==> src/rtl/fpdiv_ctrl.sv <==
// fpdiv_ctrl: Moore sequencer for the fpdiv Goldschmidt divider datapath.
// One start/done handshake runs seed, ITER refinement pairs, then a one-cycle DONE.
module fpdiv_ctrl #(
  parameter int unsigned ITER = 3
) (
  input  logic       clk_i,
  input  logic       reset_ni,
  input  logic       start_i,
  output logic       busy_o,
  output logic       done_o,
  output logic [2:0] iter_o,
  output logic       sel_muxa_o,
  output logic [1:0] sel_muxb_o,
  output logic       loada_o,
  output logic       loadb_o,
  output logic       loadc_o
);

  typedef enum logic [2:0] {
    S_IDLE   = 3'd0,
    S_SEED_D = 3'd1,
    S_SEED_N = 3'd2,
    S_ITER_D = 3'd3,
    S_ITER_N = 3'd4,
    S_DONE   = 3'd5
  } state_t;

  localparam logic [2:0] LastIter = 3'(ITER - 1);

  state_t     state_q, state_d;
  logic [2:0] cnt_q, cnt_d;

  logic       busy_q, done_q, muxa_q, loada_q, loadb_q, loadc_q;
  logic [2:0] iter_q;
  logic [1:0] muxb_q;

  always_comb begin
    state_d = state_q;
    cnt_d   = cnt_q;
    case (state_q)
      S_IDLE:   if (start_i) state_d = S_SEED_D;
      S_SEED_D: state_d = S_SEED_N;
      S_SEED_N: begin
        state_d = S_ITER_D;
        cnt_d   = 3'd0;
      end
      S_ITER_D: state_d = S_ITER_N;
      S_ITER_N: begin
        if (cnt_q == LastIter) begin
          state_d = S_DONE;
        end else begin
          state_d = S_ITER_D;
          cnt_d   = cnt_q + 3'd1;
        end
      end
      S_DONE:   state_d = start_i ? S_SEED_D : S_IDLE;
      default:  state_d = S_IDLE;
    endcase
  end

  // Outputs are decoded from the next state so they are registered yet still
  // line up with the state they describe.
  always_ff @(posedge clk_i or negedge reset_ni) begin
    if (!reset_ni) begin
      state_q <= S_IDLE;
      cnt_q   <= 3'd0;
      busy_q  <= 1'b0;
      done_q  <= 1'b0;
      iter_q  <= 3'd0;
      muxa_q  <= 1'b0;
      muxb_q  <= 2'b00;
      loada_q <= 1'b0;
      loadb_q <= 1'b0;
      loadc_q <= 1'b0;
    end else begin
      state_q <= state_d;
      cnt_q   <= cnt_d;
      busy_q  <= 1'b0;
      done_q  <= 1'b0;
      iter_q  <= 3'd0;
      muxa_q  <= 1'b0;
      muxb_q  <= 2'b00;
      loada_q <= 1'b0;
      loadb_q <= 1'b0;
      loadc_q <= 1'b0;
      case (state_d)
        S_SEED_D: begin
          busy_q  <= 1'b1;
          loadb_q <= 1'b1;
        end
        S_SEED_N: begin
          busy_q  <= 1'b1;
          loada_q <= 1'b1;
          loadc_q <= 1'b1;
        end
        S_ITER_D: begin
          busy_q  <= 1'b1;
          iter_q  <= cnt_d;
          muxa_q  <= 1'b1;
          muxb_q  <= 2'b01;
          loadb_q <= 1'b1;
        end
        S_ITER_N: begin
          busy_q  <= 1'b1;
          iter_q  <= cnt_d;
          muxa_q  <= 1'b1;
          muxb_q  <= 2'b01;
          loada_q <= 1'b1;
          loadc_q <= 1'b1;
        end
        S_DONE:  done_q <= 1'b1;
        default: ;
      endcase
    end
  end

  assign busy_o     = busy_q;
  assign done_o     = done_q;
  assign iter_o     = iter_q;
  assign sel_muxa_o = muxa_q;
  assign sel_muxb_o = muxb_q;
  assign loada_o    = loada_q;
  assign loadb_o    = loadb_q;
  assign loadc_o    = loadc_q;

endmodule

==> config.mk <==
export PLATFORM = ihp-sg13g2
export DESIGN_NAME = fpdiv_ctrl
export DESIGN_NICKNAME = d
export VERILOG_FILES = /design/src/rtl/fpdiv_ctrl.sv
export SDC_FILE = /design/constraint.sdc
export NUM_CORES = 1
export LEC_CHECK = 0
export BUFFER_PORTS_ARGS = -buffer_cell sg13g2_buf_2
export CAP_MARGIN = 40
export CORE_AREA = 24 24 87 90
export DETAILED_ROUTE_END_ITERATION = 6
export DIE_AREA = 0 0 111 114
export SYNTH_ARGS = -nofsm -noshare
export SYNTH_HDL_FRONTEND = slang
export SYNTH_SLANG_ARGS = --single-unit
==> constraint.sdc <==
create_clock -name clk_i -period 0.85 [get_ports clk_i]
set_clock_uncertainty 0.15 [all_clocks]
set_input_delay 0.085 -clock clk_i [delete_from_list [all_inputs] [get_ports clk_i]]
set_output_delay 0.085 -clock clk_i [all_outputs]
set_load 0.02 [all_outputs]
# After elaboration in Yosys (flattened, before gate mapping)
# Cells that the tools add are included.
[op_classes]
add_sub_neg = 1
eq_ne = 11
n_mux = 13
n_reduce_logical = 5
[op_table]
columns = ["cell", "count"]
rows = [
  ["$pmux 3 s6", 1],
  ["$eq 3x2->1 const B", 5],
  ["$eq 3x3->1 const B", 4],
  ["$mux 3", 4],
  ["$mux 1", 7],
  ["$eq 3x1->1 const B", 2],
  ["$pmux 3 s2", 1],
  ["$reduce_or 2->1", 3],
  ["$reduce_or 4->1", 1],
  ["$add 3x1->3 const B", 1],
  ["$logic_not 3->1", 1],
]
[word_totals]
register_bits = 16
output_inout_bits = 11

# Longest topological paths before layout
# Gate-level depths: netlist of the first run.
[logic_depth]
word_depth = 6
ltp_mapped = 5
ltp_nobuf = 4

# Least setup slack after synthesis of the first run
# Ideal clock, no wire load.
[synth_path]
path_kind = "register -> register"
startpoint = "reg cnt_q[1]"
endpoint = "reg busy_q, in the netlist busy_o"
setup_time_ns = 0.125
arrival_time_ns = 0.600
slack_ns = -0.026
path_stages_with_launch = 5
path_buffers = 0
path_cell_list = "dfrbpq_1 -> nor2b_1 -> nand2_2 -> o21ai_1 -> a22oi_1"
[synth_via]
elab_chain_cells = 6
word_cells_on_any_way = 9
cone_classes = "eq/ne: 5; mux: 3; reduce/logical: 1"
[synth_lines]
columns = ["element", "line", "rtl"]
rows = [
  ["start, declared", "31", "logic [2:0] cnt_q, cnt_d;"],
  ["start signal, assigned", "77", "cnt_q <= cnt_d;"],
  ["$eq 3x2->1 *", "49", "if (cnt_q == LastIter) begin"],
  ["$mux 3 *", "49", ""],
  ["$pmux 3 s6 *", "40", "case (state_q)"],
  ["$eq 3x3->1, or another cell as far along", "86", "case (state_d)"],
  ["$reduce_or 4->1 (no line) *", "-", ""],
  ["$mux 1 *", "86", ""],
  ["end signal, assigned", "88", "busy_q <= 1'b1;"],
  ["end signal, assigned", "92", "busy_q <= 1'b1;"],
  ["end signal, assigned", "97", "busy_q <= 1'b1;"],
  ["end, declared", "33", "logic busy_q, done_q, muxa_q, loada_q, loadb_q, loadc_q;"],
]
# Every way passes the cells marked *; elsewhere a longest branch is shown, timed or not.

# Worst setup path after layout of the first run
[layout_path]
startpoint = "reg state_q[2]"
endpoint = "reg iter_q[2], in the netlist iter_o[2]"
[layout_via]
elab_chain_cells = 5
word_cells_on_any_way = 13
cone_classes = "eq/ne: 7; mux: 4; reduce/logical: 2"
[layout_lines]
columns = ["element", "line", "rtl"]
rows = [
  ["start, declared", "30", "state_t state_q, state_d;"],
  ["start signal, assigned", "76", "state_q <= state_d;"],
  ["$eq 3x3->1, or another cell as far along", "40", ""],
  ["$pmux 3 s6", "40", ""],
  ["$eq 3x3->1 / $eq 3x2->1 (equally long branches)", "86", ""],
  ["$reduce_or 2->1 (no line)", "-", ""],
  ["$mux 3 *", "86", ""],
  ["end signal, assigned", "98", "iter_q <= cnt_d;"],
  ["end signal, assigned", "105", "iter_q <= cnt_d;"],
  ["end, declared", "34", "logic [2:0] iter_q;"],
]
# Marks and branches as above.

==> results of run 1 <==
==> worst max path at each step <==
stage	end	slack, ns
2_1_floorplan	iter_o[0]	0.02
3_3_place_gp	sel_muxb_o[0]	-0.04
3_5_place_dp	sel_muxb_o[0]	-0.08
4_1_cts	cnt_q[2]	-0.06
5_1_grt	cnt_q[1]	-0.12
6_report	iter_o[2]	-0.07
==> power by group through the flow <==
stage | combinational [mW] | sequential [mW] | clock, mW
6_report | 1.07 | 1.34 | 0.213
5_1_grt | 1.20 | 1.36 | 0.244
4_1_cts | 1.05 | 1.33 | 0.219
3_5_place_dp | 0.971 | 1.34 | 0
3_3_place_gp | 0.952 | 1.33 | 0
2_1_floorplan | 0.592 | 1.40 | 0
==> sequential cells by signal (all words and copies together), names as in the netlist <==
signal,count
loadb_o,1
done_o,1
sel_muxb_o,1
loadc_o,1
iter_o,3
busy_o,1
state_q,3
cnt_q,3
==> critical path, stage by stage (launching register included) <==
cell	delay [ns]
dfrbpq_2	0.22
nor2b_2	0.12
and2_2	0.15
buf_1	0.08
a22oi_1	0.05
inv_1	0.03
==> stage by stage <==
stage / cell area (um2) / util / setup TNS (ns) / hold slack (ns)
3_5_place_dp: 1444 / 0.3798 / -0.4745 / 0.1765
3_3_place_gp: 1444 / 0.3798 / -0.1468 / 0.1617
2_1_floorplan: 1266 / - / 0 / 0.03201
5_1_grt: 1580 / 0.4156 / -1.115 / 0.009248
4_1_cts: 1560 / 0.4103 / -0.3316 / 0.0001672
6_report: 1580 / 0.4156 / -0.4318 / -0.003948
==> timing repair <==
item,in CTS,in global routing
setup endpoints to repair,12,12
pin swaps,7,4
gates cloned,0,0
setup buffers,3,0
hold buffers,2,1
endpoints found under the hold margin,2,3
resized for setup,11,1
==> layout make-up <==
class	instances	share of cell area
clock buffers	4	0.02181
inverters	6	0.02526
tie cells	1	0.004592
flip-flops and latches	14	0.4386
multi-input cells	50	0.3065
repair buffers	34	0.2032
==> cells by family (layout without fill, tap and decap cells) <==
family | count (synthesis) | count (layout) | share of synthesized area
AND/OR/NAND/NOR | 30 | 30 | 0.2072
AO/OA/AOI/OAI | 19 | 19 | 0.1467
buffers and inverters | 12 | 44 | 0.08490
flip-flops | 14 | 14 | 0.5440
XOR/XNOR | 1 | 1 | 0.01151
other | 1 | 1 | 0.005756
==> layer usage <==
layer | GRT usage | up-vias
Metal1 | - | 331
Metal2 | 0.08369 | 260
Metal3 | 0.04007 | 12
Metal4 | 0 | 0
Metal5 | 0 | -
==> layout by cell type (no fill, tap or decap), types with 3 or more instances in the layout <==
master and n:
nor2_1 4, nand2_1 4, a22oi_1 4, dlygate4sd3_1 3, buf_1 14, inv_1 4
buf_2 20, dfrbpq_1 10, a21oi_1 4, nand2_2 4, o21ai_1 10, nor2b_2 3
nand3_1 5, dfrbpq_2 4
==> summary.md, run 1 <==
| Metric | Value |
|---|---|
| Register Area | 693.1 um2 |
| Total power | 2.621 mW |
| Wire per inst | between 20 and 25 um |
| Routed WL | approximately 2400 um |
| Post-route antenna net violation count | 0 |
| Hpwl dp | ~1800 um |
| Non-filler cells, final | approximately 110 |
| Slew HR | 0.9501 |
| Vias in the first global route | 636 |
| Multi-input combinational cell area | 484.4 um2 |
| Violated checks | negative hold slack, negative setup slack |
| Gr ovfl total | 0 |
| Critical path peak fanout | 5 |
| Wl on Metal2 | between 1000 and 1500 um |
| Synth Area per Inst | roughly 16 um2 |
| CP Capture Type | flip-flop |
| RSZ-0062 raised after global routing | true |
| Sw power | roughly 0.84 mW |
| WP data required | 0.76 ns |
| Port bufs | 12 |
| Initial antenna violation count | 0 |
| Top cells by count, synth | 14 x dfrbpq_1, 10 x o21ai_1, 7 x nand2_1 |
| Peak supply drop | between 0.007 and 0.008 V |
| # H-tree levels | 1 |
| Layout overhead on the synthesized area | 25.32% |
| Sw Ratio | 0.3213 |
| Yosys cell types | 26 |
| Post-Syn Area | around 1300 um2 |
| Clock sink total | 14 |
| Pre-antenna DRT Iters | 4 |
| Clock buffer depth | 2 |
| Top_reg_cell synth | dfrbpq_1 |
| CTS tree | built |
| Clock insertion delay at the later pin of the skew report | between 0.15 and 0.2 ns |
| Die height | ~110 um |
| Final setup fails | 11 |
| Max-fanout violation count | 0 |
| Setup ws final | -0.07003 ns |
| Remaining DRCs | 0 |
| Final Cycle Share | 1.082 |
| Fraction of layout cells with a size suffix above 1 | 0.3486 |
| Register bit total from synthesis | 14 |
| Clock network power share | 0.081 |
| Hold EP | state_q[0] |
| Crit start category | flip-flop |
| Total die area | roughly 13,000 um2 |
| Top cell type by total area after synthesis | dfrbpq_1 |
| Worst Path Class, Setup | flip-flop to flip-flop |
| Register share of total power | 0.511 |
| DP Worst Slack | -0.08092 ns |
| Reg-to-reg critical path startpoint | state_q[2] |
| Total number of vias | around 600 |
| Initial drt markers | between 40 and 50 |
| N_taps | 0 |
| Clk slew on worst S/H paths | roughly 0.080 ns |
| Synth area leaders | dfrbpq_1 54%, o21ai_1 7.2%, nand2_1 4.0% |
| Max-cap viol count | 0 |
| Min-delay src | start_i |
| First-pass GRT wire length | 4032 um |
| Cells after synthesis | between 70 and 80 |
| Power per Cell Area | 1658 nW/um2 |
| Internal power | 1.779 mW |
| Layout Nets | approximately 110 |
| Worst Path Arrival | between 0.8 and 0.9 ns |
| Reg2reg path depth | 5 |
| Ports | 14 |
| Inserted Clock Buffers | 3 |
| Cell row count | 16 |
| Die X-Extent | 111 um |
| Placeable Area | about 3800 um2 |
| Leak | between 100 and 150 nW |
| FILL cells | 233 |
| Run status | finished with violations |
| Final slew viol count | 0 |
| Worst Hold Class | input port to flip-flop |
| Fmax achieved | 1087 MHz |
| Vias/cell | around 5.5 |
| Hold Path Depth | 3 |
| DR top layer | Metal4 |
| Metal4 WL | about 40 um |
| Placed cell count | a little under 100 |
| Mapped Nets | 80 |
| Initial core utilization | 0.3316 |
| Yosys warns | 1 |
| Root Buffer | buf_2 |
| Critical R2R Capture | iter_o[2] |
| Final min period | 0.9200 ns |
| Gpl congestion | ~0.5 |
| FF-to-FF setup slack | -0.07 ns |
| Post-synth top area share | 0.5440 |
| Largest net degree at the start of global routing | 9 |
| Global Route Usage Sum | 0.02942 |
| Sequential-to-total area share from yosys stat | 0.5440 |
| Slew @ Worst Pin | roughly 0.13 ns |
| Final hold viol count | 1 |
| Logic pwr share | 0.408 |
| WHS | -0.003948 ns |
| Routed wl Metal3 | 947 um |
| Count leader, synth | dfrbpq_1 |
| # diodes | 0 |
| Crit path from | state_q[2] |
No activity file was read; power rests on OpenSTA's default activity.
==> run 2: changes to the inputs <==
--- a/config.mk
+++ b/config.mk
@@ -7,9 +7,9 @@
 export LEC_CHECK = 0
 export BUFFER_PORTS_ARGS = -buffer_cell sg13g2_buf_2
 export CAP_MARGIN = 40
-export CORE_AREA = 24 24 87 90
+export CORE_AREA = 22 22 85 88
 export DETAILED_ROUTE_END_ITERATION = 6
-export DIE_AREA = 0 0 111 114
+export DIE_AREA = 0 0 107 110
 export SYNTH_ARGS = -nofsm -noshare
 export SYNTH_HDL_FRONTEND = slang
 export SYNTH_SLANG_ARGS = --single-unit
==> run 2 against run 1 <==
Effect of this change: the flow finishes with violations (negative setup slack); sequential cell count unchanged; setup slack better by 0.042 ns; die area down 7.0%; design area up 0.23%; non-clock buffer count up 1; final cell count up 0.92%; total power up 0.78%; global-route usage down 0.093 points; count of clock-buffer cells in the layout unchanged.
==> summary.md, run 2 (same netlist as run 1, synthesis figures left out) <==
| Metric | Value |
|---|---|
| Run status | finished with violations (unchanged) |
| Violated checks | negative setup slack (was negative hold slack, negative setup slack) |
| Largest net degree at the start of global routing | 9 (unchanged) |
| Reg2reg path depth | 4 (was 5) |
| Gr ovfl total | 0 (unchanged) |
| Internal power | 1.788 mW (was 1.779 mW) |
| Wire per inst | 20.46 um (was 21.77 um) |
| Layout Nets | 114 (was 113) |
| Ports | 14 (unchanged) |
| Final slew viol count | 0 (unchanged) |
| Worst Path Class, Setup | flip-flop to flip-flop (unchanged) |
| Placeable Area | 4041 um2 (was 3803 um2) |
| Final hold viol count | 0 (was 1) |
| Peak supply drop | 0.005993 V (was 0.007124 V) |
| Slew @ Worst Pin | 0.1153 ns (was 0.1252 ns) |
| Initial antenna violation count | 0 (unchanged) |
| Reg-to-reg critical path startpoint | state_q[2] (unchanged) |
| Worst Hold Class | flip-flop to flip-flop (was input port to flip-flop) |
| Worst Path Arrival | 0.79 ns (was 0.83 ns) |
| Max-cap viol count | 0 (unchanged) |
| Placed cell count | 102 (was 99) |
| # diodes | 0 (unchanged) |
| Post-route antenna net violation count | 0 (unchanged) |
| Die height | 110 um (was 114 um) |
| First-pass GRT wire length | 3722 um (was 4032 um) |
| Port bufs | 12 (unchanged) |
| Final Cycle Share | 1.033 (was 1.082) |
| # H-tree levels | 1 (unchanged) |
| Slew HR | 0.9540 (was 0.9501) |
| Critical path peak fanout | 5 (unchanged) |
| N_taps | 0 (unchanged) |
| Leak | 161.0 nW (was 148.4 nW) |
| Cell family with most CP delay | simple AND/OR/NAND/NOR gates (unchanged) |
| Register share of total power | 0.511 (about the same) |
| Final core occ | 0.3920 (was 0.4156) |
| Fmax achieved | 1139 MHz (was 1087 MHz) |
| Layout overhead on the synthesized area | 25.61% (was 25.32%) |
| Clock insertion delay at the later pin of the skew report | 0.18 ns (about the same) |
| Vias in the first global route | 622 (was 636) |
| Hold Path Depth | 2 (was 3) |
| Total number of vias | 607 (was 603) |
| Pre-antenna DRT Iters | 4 (unchanged) |
| Sw power | 0.8533 mW (was 0.8420 mW) |
| Hpwl dp | 1694 um (was 1810 um) |
| FF-to-FF setup slack | -0.03 ns (was -0.07 ns) |
| Cell row count | 17 (was 16) |
| Final setup fails | 10 (was 11) |
| Slowest stage cell on the critical path | dfrbpq_2 (unchanged) |
| WP data required | 0.76 ns (about the same) |
| Crit start category | flip-flop (unchanged) |
| Final min period | 0.8781 ns (was 0.9200 ns) |
| Die X-Extent | 107 um (was 111 um) |
| Slowest stage delay, CP | 0.22 ns (about the same) |
| Clock sink total | 14 (unchanged) |
| Gpl congestion | 0.4651 (was 0.4983) |
| Logic pwr share | 0.406 (was 0.408) |
| WP buf/inv | 0 (was 2) |
| CP Capture Type | flip-flop (unchanged) |
| Power per Cell Area | 1668 nW/um2 (was 1658 nW/um2) |
| Routed WL | 2251 um (was 2373 um) |
| Vias/cell | 5.518 (was 5.532) |
| Remaining DRCs | 0 (unchanged) |
| Critical Path, Cell by Cell | nor2b_2 -> and2_2 -> nand4_1 -> nand3_1 (was nor2b_2 -> and2_2 -> buf_1 -> a22oi_1 -> inv_1) |
| Inserted Clock Buffers | 3 (unchanged) |
| Setup ws final | -0.02815 ns (was -0.07003 ns) |
| Fraction of layout cells with a size suffix above 1 | 0.3455 (was 0.3486) |
| Commonest cells after routing, fill and taps aside | 18 x buf_2, 18 x buf_1, 10 x o21ai_1 (was 20 x buf_2, 14 x buf_1, 10 x o21ai_1, 10 x dfrbpq_1, 5 x nand3_1) |
| Sw Ratio | 0.3230 (was 0.3213) |
| Clock network power share | 0.083 (was 0.081) |
| RSZ-0062 raised after global routing | true (unchanged) |
| Global Route Usage Sum | 0.02848 (was 0.02942) |
| Initial drt markers | 49 (was 47) |
| Root Buffer | buf_2 (unchanged) |
| Non-filler cells, final | 110 (was 109) |
| WHS | 0.2172 ns (was -0.003948 ns) |
| Min-delay src | state_q[0] (was start_i) |
| Max-fanout violation count | 0 (unchanged) |
| Hold EP | loadc_o (was state_q[0]) |
| CTS tree | built (unchanged) |
| Initial core utilization | 0.3121 (was 0.3316) |
| Clock buffer depth | 2 (unchanged) |
| Clk slew on worst S/H paths | 0.09 ns (was 0.08 ns) |
| Critical R2R Capture | cnt_q[2] (was iter_o[2]) |
| Crit path depth | 4 (was 5) |
| Total die area | 11,770 um2 (was 12,650 um2) |
## run 2: cell types whose count changed in the layout (fill, tap and decap cells not counted), sizes merged
cell         before  now
buf              35   37
dlygate4sd3       3    2
## run 2: timing repair
action / 4_1_cts / 5_1_grt
hold buffers: 2 / 0
pin swaps: 2 / 4
resized for setup: 11 / 4
endpoints found under the setup margin: 12 / 12
setup buffers: 0 / 2
hold endpoints to repair: 5 / 0
## run 2: layout make-up
cell class                 instances  area, um2
sequential                        14      694.9
inverter                           6      39.92
multi-input combinational         50      491.7
timing repair buffer              35      315.7
clock buffer                       4      34.47
tie                                1      7.258
fill                             261       2457
## run 2: power by group through the flow
stage | Clock [mW] | Combinational (mW) | Sequential, mW
after detailed placement | 0 | 0.967 | 1.35
after global routing | 0.239 | 1.20 | 1.37
final | 0.219 | 1.07 | 1.35
after global placement | 0 | 0.957 | 1.34
after floorplan | 0 | 0.592 | 1.40
after CTS | 0.220 | 1.03 | 1.34
## run 2: metal layers
layer / track usage / share of wire / vias up / routed length, um
Metal1: - / - / 335 / -
Metal2: 0.07394 / 0.55 / 258 / 1231
Metal3: 0.04331 / 0.42 / 14 / 955
Metal4: 0 / 0.029 / 0 / 65
Metal5: 0 / 0 / - / 0
## run 2: worst max-delay path by stage
stage          startpoint       endpoint  slack [ns]
2_1_floorplan  state_q[1]      iter_o[0]        0.02
3_3_place_gp   state_q[2]     state_q[1]       -0.05
3_5_place_dp   state_q[2]  sel_muxb_o[0]       -0.07
4_1_cts        state_q[2]       cnt_q[2]       -0.04
5_1_grt        state_q[2]       cnt_q[2]       -0.08
6_report       state_q[2]       cnt_q[2]       -0.03
## run 2: per-stage QoR
step                      total power [mW]  cell area, um2  worst slack, ns  TNS, ns
final                                2.641            1584         -0.02815  -0.1171
after global routing                 2.804            1584         -0.07513  -0.7007
after CTS                            2.597            1557         -0.04005  -0.1408
after detailed placement             2.321            1461         -0.06551  -0.3096
after global placement               2.299            1461         -0.04509  -0.1991
after floorplan                      1.992            1266          0.02117        0
## run 2: worst reg2reg max path, stage delays in order (launching register included)
cell and delay (ns):
dfrbpq_2 0.22, nor2b_2 0.11, and2_2 0.14, nand4_1 0.09, nand3_1 0.05
==> run 3: changes to the inputs <==
--- a/config.mk
+++ b/config.mk
@@ -13,3 +13,4 @@
 export SYNTH_ARGS = -nofsm -noshare
 export SYNTH_HDL_FRONTEND = slang
 export SYNTH_SLANG_ARGS = --single-unit
+export TNS_END_PERCENT = 20
==> run 3 against run 2 <==
Effect of this change: the flow still finishes with violations (negative setup slack); global-route usage shrank 0.081 points; maximum frequency down 4.5%; sequential power hardly changed; critical path type unchanged.
==> summary.md, run 3 (same netlist as run 1, synthesis figures left out) <==
| Metric | Value |
|---|---|
| FF-to-FF setup slack | -0.07 ns (was -0.03 ns) |
| Setup TNS | -0.3350 ns (was -0.1171 ns) |
| Slowest stage delay, CP | 0.23 ns (was 0.22 ns) |
| Clock buffer depth | 2 (unchanged) |
| Register share of total power | 0.515 (was 0.511) |
| Initial antenna violation count | 0 (unchanged) |
| Final Cell Area | 1577 um2 (was 1584 um2) |
| Critical Path, Cell by Cell | nor2b_2 -> and2_2 -> buf_1 -> a22oi_1 -> inv_1 (was nor2b_2 -> and2_2 -> nand4_1 -> nand3_1) |
| Crit path capture | iter_o[0] (was cnt_q[2]) |
| Vias in the first global route | 623 (was 622) |
| Critical path peak fanout | 6 (was 5) |
| Slowest stage cell on the critical path | dfrbpq_2 (unchanged) |
| Cell family with most CP delay | simple AND/OR/NAND/NOR gates (unchanged) |
| Non-filler cells, final | 112 (was 110) |
| Placeable Area | 4041 um2 (unchanged) |
| Max-cap viol count | 0 (unchanged) |
| Cell row count | 17 (unchanged) |
| Run status | finished with violations (unchanged) |
| Worst Path Arrival | 0.83 ns (was 0.79 ns) |
| Fraction of layout cells with a size suffix above 1 | 0.2857 (was 0.3455) |
| DP Worst Slack | -0.05799 ns (was -0.06551 ns) |
| Gpl congestion | 0.4635 (was 0.4651) |
| Crit path depth | 5 (was 4) |
| Clk slew on worst S/H paths | 0.08 ns (was 0.09 ns) |
| Inserted Clock Buffers | 3 (unchanged) |
| Worst Path Class, Setup | flip-flop to flip-flop (unchanged) |
| Post-route antenna net violation count | 0 (unchanged) |
| WHS | 0.2323 ns (was 0.2172 ns) |
| Slew @ Worst Pin | 0.1441 ns (was 0.1153 ns) |
| Final Cycle Share | 1.082 (was 1.033) |
| Logic pwr share | 0.404 (was 0.406) |
| Power per Cell Area | 1646 nW/um2 (was 1668 nW/um2) |
| Crit path from | state_q[2] (unchanged) |
| Clock insertion delay at the later pin of the skew report | 0.17 ns (was 0.18 ns) |
| Final slew viol count | 0 (unchanged) |
| First-pass GRT wire length | 3556 um (was 3722 um) |
| Worst Hold Class | flip-flop to flip-flop (unchanged) |
| Final min period | 0.9197 ns (was 0.8781 ns) |
| Leak | 160.2 nW (was 161.0 nW) |
| Wire per inst | 19.59 um (was 20.46 um) |
| Sw power | 0.8256 mW (was 0.8533 mW) |
| Reg-to-reg critical path startpoint | state_q[2] (unchanged) |
| Internal power | 1.770 mW (was 1.788 mW) |
| Layout Nets | 116 (was 114) |
| Vias/cell | 5.384 (was 5.518) |
| Slew HR | 0.9425 (was 0.9540) |
| DP Area | 1484 um2 (was 1461 um2) |
| Total number of vias | 603 (was 607) |
| Clock sink total | 14 (unchanged) |
| Setup ws final | -0.06966 ns (was -0.02815 ns) |
| N_taps | 0 (unchanged) |
| CTS tree | built (unchanged) |
| CP Capture Type | flip-flop (unchanged) |
| Clock network power share | 0.081 (was 0.083) |
| Crit start category | flip-flop (unchanged) |
| Critical R2R Capture | iter_o[0] (was cnt_q[2]) |
| Final setup fails | 10 (unchanged) |
| Ports | 14 (unchanged) |
| Violated checks | negative setup slack (unchanged) |
| Fmax achieved | 1087 MHz (was 1139 MHz) |
| Commonest non-fill, non-tap cell in the layout | buf_1 |
| Port bufs | 12 (unchanged) |
| Hpwl dp | 1713 um (was 1694 um) |
| Commonest cells after routing, fill and taps aside | 21 x buf_1, 17 x buf_2, 10 x o21ai_1, 10 x dfrbpq_1 (was 18 x buf_2, 18 x buf_1, 10 x o21ai_1) |
| Die X-Extent | 107 um (unchanged) |
| Reg2reg path depth | 5 (was 4) |
| Peak supply drop | 0.009032 V (was 0.005993 V) |
| Root Buffer | buf_2 (unchanged) |
| Initial drt markers | 24 (was 49) |
| # H-tree levels | 1 (unchanged) |
| Max-fanout violation count | 0 (unchanged) |
| Layout overhead on the synthesized area | 25.04% (was 25.61%) |
| Largest net degree at the start of global routing | 9 (unchanged) |
| Placed cell count | 105 (was 102) |
| WP buf/inv | 2 (was 0) |
| Die height | 110 um (unchanged) |
| Global Route Usage Sum | 0.02768 (was 0.02848) |
| # diodes | 0 (unchanged) |
| Remaining DRCs | 0 (unchanged) |
| WP data required | 0.76 ns (about the same) |
| Total die area | 11,770 um2 (unchanged) |
| Routed WL | 2194 um (was 2251 um) |
| RSZ-0062 raised after global routing | true (unchanged) |
| Gr ovfl total | 0 (unchanged) |
| Final hold viol count | 0 (unchanged) |
| Initial core utilization | 0.3121 (unchanged) |
| Pre-antenna DRT Iters | 4 (unchanged) |
| Sw Ratio | 0.3181 (was 0.3230) |
## run 3: worst min-delay path by stage
stage                             to  slack, ns        from  cells past startpoint
final                        loadc_o       0.23  state_q[2]                      2
after global routing         loadc_o       0.26  state_q[2]                      2
after CTS                 state_q[0]      0.006    reset_ni                      1
after detailed placement  state_q[0]       0.17     start_i                      3
after global placement    state_q[0]       0.16     start_i                      3
after floorplan               busy_o       0.03    reset_ni                      0
## run 3: metrics by stage
| step | utilization | power, mW |
|---|---|---|
| 2_1_floorplan | - | 1.992 |
| 3_3_place_gp | 0.3673 | 2.336 |
| 3_5_place_dp | 0.3673 | 2.346 |
| 4_1_cts | 0.3835 | 2.576 |
| 5_1_grt | 0.3902 | 2.763 |
| 6_report | 0.3902 | 2.595 |
## run 3: timing repair
item                                   in CTS  in global routing
setup buffers                               1                  0
gates cloned                                0                  0
pin swaps                                   3                  6
endpoints found under the hold margin       2                  3
setup endpoints to repair                  13                 14
gates resized for setup                     4                  4
hold buffers                                1                  1
## run 3: final cells by class
class                      instances  area (um2)
tie                                1       7.258
inverter                           6       39.92
fill                             267        2464
sequential                        14       693.1
clock buffer                       4       34.47
multi-input combinational         50       473.6
timing repair buffer              37       328.4
## run 3: metal layers
metal   GRT usage  routed length (um)  vias to the layer above
Metal5          0                   0                        -
Metal4          0                  32                        0
Metal3    0.04427                 998                        6
Metal2    0.06904                1164                      261
Metal1          -                   -                      336
## run 3: worst register-to-register path, stage by stage, from the launching register on
cell      delay, ns
dfrbpq_2       0.23
nor2b_2        0.12
and2_2         0.14
buf_1          0.08
a22oi_1        0.05
inv_1          0.03
## run 3: power by group through the flow
| stage | combinational (mW) | clock (mW) | sequential (mW) |
|---|---|---|---|
| final | 1.05 | 0.210 | 1.34 |
| after CTS | 1.03 | 0.220 | 1.33 |
| after global placement | 0.994 | 0 | 1.34 |
| after global routing | 1.16 | 0.243 | 1.35 |
| after detailed placement | 1.00 | 0 | 1.34 |
| after floorplan | 0.592 | 0 | 1.40 |
